File: src/rtl/uart_rx.sv
// uart_rx: 8N1 serial receiver with 2-flop input sync, mid-bit sampling and framing-error detection
module uart_rx #(
   parameter int CLKS_PER_BIT = 434,
   parameter int CTR_W        = 16
) (
   input  logic       i_clk,
   input  logic       i_rst,
   input  logic       i_rx_line,
   output logic [7:0] o_byte,
   output logic       o_data_valid,
   output logic       o_frame_err,
   output logic       o_busy
);
   localparam logic [CTR_W-1:0] HALF = CTR_W'((CLKS_PER_BIT - 1) / 2);
   localparam logic [CTR_W-1:0] FULL = CTR_W'(CLKS_PER_BIT - 1);
   typedef enum logic [2:0] {IDLE, START, DATA, STOP, BRK} state_t;
   state_t           state, state_n;
   logic [CTR_W-1:0] ctr, ctr_n;
   logic [2:0]       idx, idx_n;
   logic [7:0]       shreg, shreg_n, byte_n;
   logic             valid_n, ferr_n;
   logic             sync1, rx_s;
   assign o_busy = state != IDLE;
   // two-flop synchronizer, preset to the idle-high line level
   always_ff @(posedge i_clk or posedge i_rst) begin
      if (i_rst) begin
         sync1 <= 1'b1;
         rx_s  <= 1'b1;
      end else begin
         sync1 <= i_rx_line;
         rx_s  <= sync1;
      end
   end
   // state, counters, shift register and registered output strobes
   always_ff @(posedge i_clk or posedge i_rst) begin
      if (i_rst) begin
         state        <= IDLE;
         ctr          <= '0;
         idx          <= '0;
         shreg        <= '0;
         o_byte       <= '0;
         o_data_valid <= 1'b0;
         o_frame_err  <= 1'b0;
      end else begin
         state        <= state_n;
         ctr          <= ctr_n;
         idx          <= idx_n;
         shreg        <= shreg_n;
         o_byte       <= byte_n;
         o_data_valid <= valid_n;
         o_frame_err  <= ferr_n;
      end
   end
   // next-state: counter runs toward the per-state sample point and clears on every transition
   always_comb begin
      state_n = state;
      ctr_n   = ctr + 1'b1;
      idx_n   = idx;
      shreg_n = shreg;
      byte_n  = o_byte;
      valid_n = 1'b0;
      ferr_n  = 1'b0;
      case (state)
         IDLE: begin
            ctr_n = '0;
            if (!rx_s) state_n = START;
         end
         START: if (ctr == HALF) begin
            ctr_n   = '0;
            idx_n   = '0;
            state_n = rx_s ? IDLE : DATA;
         end
         DATA: if (ctr == FULL) begin
            ctr_n        = '0;
            shreg_n[idx] = rx_s;
            idx_n        = idx + 3'd1;
            if (idx == 3'd7) state_n = STOP;
         end
         STOP: if (ctr == FULL) begin
            ctr_n   = '0;
            state_n = rx_s ? IDLE : BRK;
            byte_n  = rx_s ? shreg : o_byte;
            valid_n = rx_s;
            ferr_n  = !rx_s;
         end
         BRK: begin
            ctr_n = '0;
            if (rx_s) state_n = IDLE;
         end
         default: state_n = IDLE;
      endcase
   end
endmodule

File: config.mk
export PLATFORM = asap7
export DESIGN_NAME = uart_rx
export DESIGN_NICKNAME = d
export VERILOG_FILES = /design/src/rtl/uart_rx.sv
export SDC_FILE = /design/constraint.sdc
export NUM_CORES = 1
export LEC_CHECK = 0
export BUFFER_PORTS_ARGS = -buffer_cell BUFx3_ASAP7_75t_R
export CORE_ASPECT_RATIO = 0.75
export CORE_MARGIN = 1
export CORE_UTILIZATION = 56
export CORNER = TC
export CTS_BUF_LIST = BUFx2_ASAP7_75t_R BUFx4_ASAP7_75t_R BUFx8_ASAP7_75t_R
export DETAILED_ROUTE_END_ITERATION = 12
export PLACE_DENSITY = 0.79
export SLEW_MARGIN = 20
export SYNTH_ARGS = -nofsm -noshare
export SYNTH_HDL_FRONTEND = slang
export SYNTH_SLANG_ARGS = --single-unit
File: constraint.sdc
# times in ps, capacitances in fF
create_clock -name i_clk -period 300 [get_ports i_clk]
set_input_delay 45 -clock i_clk [delete_from_list [all_inputs] [get_ports i_clk]]
set_output_delay 45 -clock i_clk [all_outputs]
set_load 1 [all_outputs]
==> impl_metrics.yaml, run 1 <==
run_status:
  status: "finished, final reports clean"
pwr:
  power_frac_comb: 0.057
  ir_drop_uv: 1820
  pwr-share-seq: 0.512
  cellLeakagePower_nw: 34.8
  power.internal_mw: 0.118
  clkPwrFrac: 0.431
  power_switching_share: 0.360
  cellPowerDensity_nw_per_um2: 4640
  switchingPower_mw: 0.0663
cts:
  clock_latency_ps: 56
  cts_resized: 0
  clock_sinks: 42
  cts_tree: "done"
  clk_path_buf_depth: 2
  root_buffer: "BUFx2"
  cts.clk_slew.worst_paths_ps: 43
  cts_buffers: 5
  htreeDepth: 2
place:
  place_ws_ps: 3.86
  dpl.hpwl_um: 391
  gp_congestion: 0.501
  dp_cells: 335
  io_buffers: 13
  postPlaceCellArea_um2: 38.5
floorplanning:
  die_w_um: 10.8
  coreArea_um2: 56.7
  die_h_um: 8.62
  ios: 14
  rows: 24
  die-area_um2: 93.2
  start_util: 0.576
detailed_routing:
  ant_nets: 0
  route.m4.wl_um: 40
  vias: 2178
  post_drt_wl_per_cell_um: 1.46
  wl_m3_um: 268
  drc: 0
  first_pass_iters: 3
  vias_per_cell: 6.22
  routed_wl_um: 510
  wl_m2_um: 195
  detail_route.iter0.violations: 107
sta:
  min_period_ps: 296
  timing.fmax_mhz: 3380
  rsz0062_at_grt: "yes"
  hold_violations: 0
  slew_headroom: 0.753
  fin_crit_sh: 0.985
  fin_ws_ps: 4.38
  holdWs_ps: 7.40
  skew_ps: 5.82
  finalSetupViolations: 0
  slew_viol_final: 0
  worst_pin_slew_ps: 79.1
synthesis:
  avgSynthCellArea_um2: 0.151
  yosysWarnings: 1
  yosysMostFrequentCell: "DFFASRHQNx1"
  yosys.cell_types.count: 31
  async_flop_share: 1.00
  synth_area_leaders: "DFFASRHQNx1, NAND2x1, AND3x1"
  syn_inst: 216
  yosysTopAreaCellShare: 0.487
  synth_area_leader_cell: "DFFASRHQNx1"
  synthTopCellsByCount: "DFFASRHQNx1, NAND2x1, AND3x1"
  synth_ff_type: "DFFASRHQNx1"
  syn_area_um2: 32.7
  ys_ff_latch: 42
  ys_seq_area_frac: 0.487
layout:
  syn2layout_area_growth_pct: 21.7
  num_antenna_cells: 0
  final_cells: 350
  fin_area_um2: 39.8
  finish.utilization: 0.701
  drive_gt1_frac: 0.291
  n_fill_cell: 284
  nets: 304
critical_path:
  cp-start-kind: "flip-flop"
  crit_type: "flip-flop to flip-flop"
  arrival_ps: 335
  r2r_setup_slack_ps: 4
  worstSetupEndpointType: "flip-flop"
  rr_worst_depth: 5
  critPathRequiredTime_ps: 339
  reg2reg_to: "ctr[15]$_DFF_PP0_"
  r2r-start: "ctr[4]$_DFF_PP0_"
  cp_max_fo: 5
global_route:
  grt_max_degree: 25
  grt_pass1_vias: 2014
  grt_pass1_wl_um: 887
  grt.total_usage: 0.0724
  grt_overflow: 0
min_path:
  hold_class: "input pin to asynchronous set/reset pin"
run:
  max_cap_violations: 0
## worst max-delay path by stage
stage                     startpoint  cells past startpoint  slack, ps                end
finish              ctr[4]$_DFF_PP0_                      5          4  ctr[15]$_DFF_PP0_
global placement    ctr[4]$_DFF_PP0_                      5          6  ctr[15]$_DFF_PP0_
global route        ctr[4]$_DFF_PP0_                      5         -2  ctr[15]$_DFF_PP0_
detailed placement  ctr[8]$_DFF_PP0_                      5          4  ctr[15]$_DFF_PP0_
floorplan           ctr[0]$_DFF_PP0_                      6         -8  ctr[15]$_DFF_PP0_
CTS                 ctr[4]$_DFF_PP0_                      5          3  ctr[15]$_DFF_PP0_
## critical path: stages (launching register included)
cell and delay [ps]:
DFFASRHQNx1 68, OR5x1 59, OR4x1 52, OR4x1 44, XOR2x2 37, AND2x4 18
## cell families after synthesis
group	after synthesis	share of synthesized area
simple gates	101	0.313
compound gates	36	0.120
buf+inv	31	0.0540
xor+xnor	5	0.0245
flops	42	0.487
other cells	1	0.00134
## stage by stage
| stage | TNS, ps | total power [mW] |
|---|---|---|
| floorplan | -14.0 | 0.106 |
| global placement | 0 | 0.108 |
| detailed placement | 0 | 0.108 |
| global route | -2.30 | 0.191 |
| CTS | 0 | 0.186 |
| finish | 0 | 0.184 |
## power by group through the flow
stage	Clock, mW	Combinational [mW]	Sequential [mW]
after floorplan	0	0.00766	0.0980
after global placement	0	0.00966	0.0981
after detailed placement	0	0.00974	0.0981
after CTS	0.0811	0.0104	0.0943
after global routing	0.0853	0.0113	0.0943
final	0.0795	0.0105	0.0943
## repair_timing
item                       CTS  global route
hold buffers                 3             0
setup buffers                2             2
pin swaps                    0             2
cloned                       0             0
hold endpoints to repair     4             0
setup endpoints to repair    1             5
## cells in the final DEF (no fill, tap or decap), types with 4 or more instances in the layout
cell,n
BUFx3,43
DFFASRHQNx1,42
TIEHIx1,42
NAND2x1,26
AND3x1,24
INVx1,21
AND2x2,10
AO21x1,9
OA21x2,9
AOI21x1,9
OR3x1,8
BUFx2,8
AND4x1,7
NOR2x1,4
OR4x1,4
NAND3x1,4
OAI21x1,4
XOR2x2,4
## area by class of cell
class / instances / area (um2) / share of cell area
clock buffer: 5 / 0.365 / 0.00917
clock inverter: 3 / 0.248 / 0.00623
inverter: 21 / 0.919 / 0.0231
multi-input combinational: 142 / 14.9 / 0.376
sequential: 42 / 15.9 / 0.400
tap: 48 / 1.40 / 0.0352
tie: 42 / 1.84 / 0.0462
timing repair buffer: 47 / 4.13 / 0.104
## routing by layer
layer / global-route usage / part of all wire
M7: 0 / 0
M6: 0 / 0
M5: 0.0130 / 0.0098
M4: 0.0221 / 0.078
M3: 0.146 / 0.53
M2: 0.172 / 0.38
## flip-flops by register name (all words and copies together) (netlist names)
| name | cells |
|---|---|
| o_byte | 8 |
| o_data_valid | 1 |
| shreg | 8 |
| state | 3 |
| sync1 | 1 |
| rx_s | 1 |
| o_frame_err | 1 |
| idx | 3 |
| ctr | 16 |
(Power assumes the default switching activity.)
==> inputs of run 2 (changes only) <==
MAX_ROUTING_LAYER = M5   (was default)
==> run 2 against run 1 <==
Utilization is 0.31 points higher. Sequential share of layout area decreased by 0.18 points. Critical path depth grew 2. Largest power group unchanged. Final cell count is 0.57% higher. Setup slack better by 1.5 ps. Fmax grew 0.50%. Sequential cell count unchanged.
==> impl_metrics.yaml, run 2 (synthesis results as in run 1) <==
detailed_routing:
  wl_m3_um: 269
  drc: 0
  post_drt_wl_per_cell_um: 1.47
  routed_wl_um: 517
  vias: 2219
  ant_nets: 0
  vias_per_cell: 6.30
  detail_route.iter0.violations: 64
  wl_m2_um: 197
  route.m4.wl_um: 44
  first_pass_iters: 2
pwr:
  cellLeakagePower_nw: 35.2
  cellPowerDensity_nw_per_um2: 4620
  ir_drop_uv: 2530
  power_mw: 0.185
critical_path:
  crit_path_top_delay_cell: "DFFASRHQNx1"
  slowest_delay_ps: 70
  cp-start-kind: "flip-flop"
  cp_max_fo: 4
  arrival_ps: 334
  critPathRequiredTime_ps: 340
  worstSetupEndpointType: "flip-flop"
  path_cells: "BUFx3 -> BUFx3 -> NOR2x1 -> AND5x1 -> OA222x2 -> AND5x1 -> AO21x1"
  crit_type: "flip-flop to flip-flop"
sta:
  tns_ps: 0
  worst_pin_slew_ps: 76.5
  slew_viol_final: 0
  skew_ps: 8.06
  hold_violations: 0
  finalSetupViolations: 0
  min_period_ps: 294
  rsz0062_at_grt: "yes"
  timing.fmax_mhz: 3400
  slew_headroom: 0.761
  fin_crit_sh: 0.980
layout:
  drive_gt1_frac: 0.296
  reg_top3: "ctr x16, o_byte x8, shreg x8"
  fin_area_um2: 39.9
  n_fill_cell: 313
  layout_common_cells: "BUFx3, DFFASRHQNx1, TIEHIx1"
  final_common_cell: "BUFx3"
  num_antenna_cells: 0
  syn2layout_area_growth_pct: 22.2
  top_register: "ctr"
  largest_register_ffs: 16
  nets: 306
  final_cells: 352
floorplanning:
  coreArea_um2: 56.7
  die-area_um2: 93.2
  rows: 24
  die_w_um: 10.8
  ios: 14
  start_util: 0.576
  die_h_um: 8.62
min_path:
  hold_class: "input pin to asynchronous set/reset pin"
place:
  dp_cells: 335
  postPlaceCellArea_um2: 38.5
  dpl.hpwl_um: 397
  io_buffers: 13
  gp_congestion: 0.554
cts:
  cts.clk_slew.worst_paths_ps: 45
  clock_latency_ps: 57
  root_buffer: "BUFx2"
  clk_path_buf_depth: 2
  htreeDepth: 2
  cts_buffers: 5
  cts_resized: 0
  cts_tree: "done"
  clock_sinks: 42
run:
  max_cap_violations: 0
global_route:
  grt_max_degree: 25
  grt_util_m3: 0.146
  top_usage_layer: "M2"
  grt_overflow: 0
  grt_pass1_wl_um: 868
  grt_pass1_vias: 1960
  m4_usage: 0.0239
  use_m2: 0.165
  grt.total_usage: 0.0931
run_status:
  status: "finished, final reports clean"
-- run 2: changes by cell type in the layout (fill, tap and decap cells not counted), sizes merged --
cell  before  now
BUF       52   54
-- run 2: metrics by stage --
stage          hold slack (ps)  utilization  worst slack, ps
6_report                  7.20        0.704             5.86
3_3_place_gp              48.2        0.680             6.45
5_1_grt                   5.10        0.704           -0.427
2_1_floorplan             34.6            -            -8.43
3_5_place_dp              48.9        0.680             4.51
4_1_cts                   6.61        0.697             2.63
-- run 2: final timing paths --
kind | from | end | slack [ps] | depth (start not counted)
worst min register to register | sync1$_DFF_PP1_ | rx_s$_DFF_PP1_ | 46 | 1
min in group i_clk | i_rx_line | sync1$_DFF_PP1_ | 14 | 3
worst min-delay path | i_rst | state[2]$_DFFE_PP0P_ | 7 | 3
worst max-delay path | ctr[4]$_DFF_PP0_ | state[0]$_DFFE_PP0P_ | 6 | 7
max in group asynchronous | i_rst | shreg[0]$_DFFE_PP0P_ | 211 | 4
worst max register to register | ctr[4]$_DFF_PP0_ | state[0]$_DFFE_PP0P_ | 6 | 7
-- run 2: worst max-delay path, delay by kind of cell, from the launching register on --
| kind | cells | cell delay (ps) |
|---|---|---|
| AOI/OAI and AO/OA | 2 | 64 |
| buffers and inverters | 2 | 43 |
| DFF | 1 | 70 |
| and+or+nand+nor | 3 | 99 |
-- run 2: layout make-up --
class / count / area [um2] / share of cell area
Clock inverter: 3 / 0.248 / 0.00621
Inverter: 21 / 0.919 / 0.0230
Tie cell: 42 / 1.84 / 0.0460
Multi-Input combinational cell: 142 / 14.9 / 0.374
Sequential cell: 42 / 15.9 / 0.399
Clock buffer: 5 / 0.365 / 0.00913
Timing Repair Buffer: 49 / 4.30 / 0.108
Tap cell: 48 / 1.40 / 0.0350
-- run 2: metal layers --
layer	vias up	share of wire
M1	877	-
M2	1233	0.38
M3	97	0.52
M4	12	0.085
M5	0	0.012
M6	0	0
M7	-	0
-- run 2: what timing repair did --
item,in CTS,in global routing
pin swaps,0,5
setup buffers,2,4
hold buffers,3,0
setup endpoints to repair,1,12
hold endpoints to repair,4,0
-- run 2: power by group --
| group | leakage (nW) | switching (mW) | internal (mW) | total, mW |
|---|---|---|---|---|
| Combinational | 28.4 | 0.00843 | 0.00219 | 0.0106 |
| Sequential | 6.17 | 0.000338 | 0.0939 | 0.0943 |
| Clock | 0.622 | 0.0578 | 0.0218 | 0.0796 |
==> inputs of run 3 (changes only) <==
PLACE_DENSITY = default   (was 0.79)
PLACE_DENSITY_LB_ADDON = 0.12   (was default)
==> run 3 against run 2 <==
Combinational power about the same. Global-route usage increased by 0.34 points. Routed wire length increased by 0.77%. Hold slack improved by 11 ps. Sequential share of layout area increased by 0.26 points. Die area unchanged. Critical path depth decreased by 2. Total power increased by 1.4%. Via count decreased by 1.1%. Sequential power about the same.
==> impl_metrics.yaml, run 3 (synthesis results as in run 1) <==
cts:
  htreeDepth: 2
  cts_tree: "done"
  cts_buffers: 5
  clock_sinks: 42
  root_buffer: "BUFx2"
  cts.clk_slew.worst_paths_ps: 38
  clock_latency_ps: 54
  clk_path_buf_depth: 2
critical_path:
  critPathRequiredTime_ps: 337
  cp-start-kind: "flip-flop"
  crit_type: "flip-flop to flip-flop"
  cp_max_fo: 4
  slowest_delay_ps: 69
  arrival_ps: 331
  cp_common_cell: "OR4x1"
  worst-path-buf-inv: 0
  crit_path_top_delay_cell: "DFFASRHQNx1"
  critPathTopFamily: "simple AND/OR/NAND/NOR gates"
  path_cells: "OR5x1 -> OR4x1 -> OR4x1 -> XOR2x2 -> AND2x4"
  worstSetupEndpointType: "flip-flop"
detailed_routing:
  detail_route.iter0.violations: 78
  vias_per_cell: 6.36
  vias: 2195
  routed_wl_um: 521
  drc: 0
  first_pass_iters: 3
  ant_nets: 0
  post_drt_wl_per_cell_um: 1.51
floorplanning:
  coreArea_um2: 56.7
  die_h_um: 8.62
  die_w_um: 10.8
  die-area_um2: 93.2
  ios: 14
  rows: 24
  start_util: 0.576
layout:
  syn2layout_area_growth_pct: 21.4
  largest_register_ffs: 16
  final_cells: 345
  fin_area_um2: 39.7
  top_register: "ctr"
  layout_common_cells: "DFFASRHQNx1, TIEHIx1, BUFx3"
  num_antenna_cells: 0
  nets: 300
  reg_top3: "ctr x16, o_byte x8, shreg x8"
  drive_gt1_frac: 0.283
  finish.utilization: 0.700
min_path:
  hold_class: "input pin to flip-flop"
pwr:
  pwr-share-seq: 0.504
  switchingPower_mw: 0.0611
  ir_drop_uv: 1820
  power.internal_mw: 0.126
  cellLeakagePower_nw: 34.5
  power_switching_share: 0.327
  clkPwrFrac: 0.439
  power_frac_comb: 0.056
  cellPowerDensity_nw_per_um2: 4720
place:
  dp_cells: 333
  dpl.hpwl_um: 395
  gp_congestion: 0.536
  io_buffers: 13
  postPlaceCellArea_um2: 38.5
run:
  max_cap_violations: 0
sta:
  finalSetupViolations: 0
  skew_ps: 5.38
  worst_pin_slew_ps: 158
  timing.fmax_mhz: 3410
  rsz0062_at_grt: "no"
  min_period_ps: 293
  slew_viol_final: 0
  hold_violations: 0
  slew_headroom: 0.505
  fin_crit_sh: 0.978
global_route:
  grt_overflow: 0
  grt_pass1_vias: 1966
  grt.total_usage: 0.0965
  grt_pass1_wl_um: 905
  grt_max_degree: 18
run_status:
  status: "finished, final reports clean"
[run 3: tightest hold or removal path: cells and delay by family]
family                 cells  cell delay [ps]
buffers and inverters      3               48
[run 3: routing by layer]
| metal | wire length, um | vias to the layer above | track usage |
|---|---|---|---|
| M1 | - | 863 | - |
| M2 | 211 | 1216 | 0.193 |
| M3 | 255 | 107 | 0.136 |
| M4 | 49 | 9 | 0.0225 |
| M5 | 5 | 0 | 0.0130 |
| M6 | 0 | 0 | - |
| M7 | 0 | - | - |
[run 3: worst paths after layout]
kind,slack (ps),startpoint,to,cells after the start
hold / removal,19,i_rx_line,sync1$_DFF_PP1_,3
max in group asynchronous,189,i_rst,shreg[2]$_DFFE_PP0P_,3
setup / recovery,7,ctr[4]$_DFF_PP0_,ctr[15]$_DFF_PP0_,5
min in group asynchronous,19,i_rst,ctr[6]$_DFF_PP0_,2
hold reg to reg,44,sync1$_DFF_PP1_,rx_s$_DFF_PP1_,1
setup reg to reg,7,ctr[4]$_DFF_PP0_,ctr[15]$_DFF_PP0_,5
[run 3: layout make-up]
type / instances / area, um2
clock buffer: 6 / 0.539
clock inverter: 1 / 0.0729
fill: 300 / 17.0
inverter: 21 / 0.919
multi-input combinational: 142 / 15.1
sequential: 42 / 15.9
tap: 48 / 1.40
tie: 42 / 1.84
timing repair buffer: 43 / 3.91
[run 3: power by group through the flow]
stage               logic [mW]  clock network (mW)  registers [mW]
floorplan              0.00766                   0          0.0980
global placement       0.00996                   0          0.0981
detailed placement      0.0100                   0          0.0981
CTS                     0.0102              0.0831          0.0944
global route            0.0114              0.0867          0.0943
finish                  0.0105              0.0822          0.0944
[run 3: metrics by stage]
stage / TNS, ps / hold slack, ps / power [mW] / worst slack [ps]
detailed placement: 0 / 49.3 / 0.108 / 2.70
CTS: 0 / 0.557 / 0.188 / 2.62
global route: 0 / 15.4 / 0.192 / 0.632
floorplan: -14.0 / 34.6 / 0.106 / -8.43
finish: 0 / 18.6 / 0.187 / 6.73
global placement: 0 / 48.3 / 0.108 / 9.31
[run 3: what timing repair did]
action,CTS,global route
pin swaps,0,4
gates resized for setup,0,1
gates cloned,0,0
hold endpoints to repair,1,1
hold buffers,1,1
endpoints found under the setup margin,6,10
setup buffers,1,2
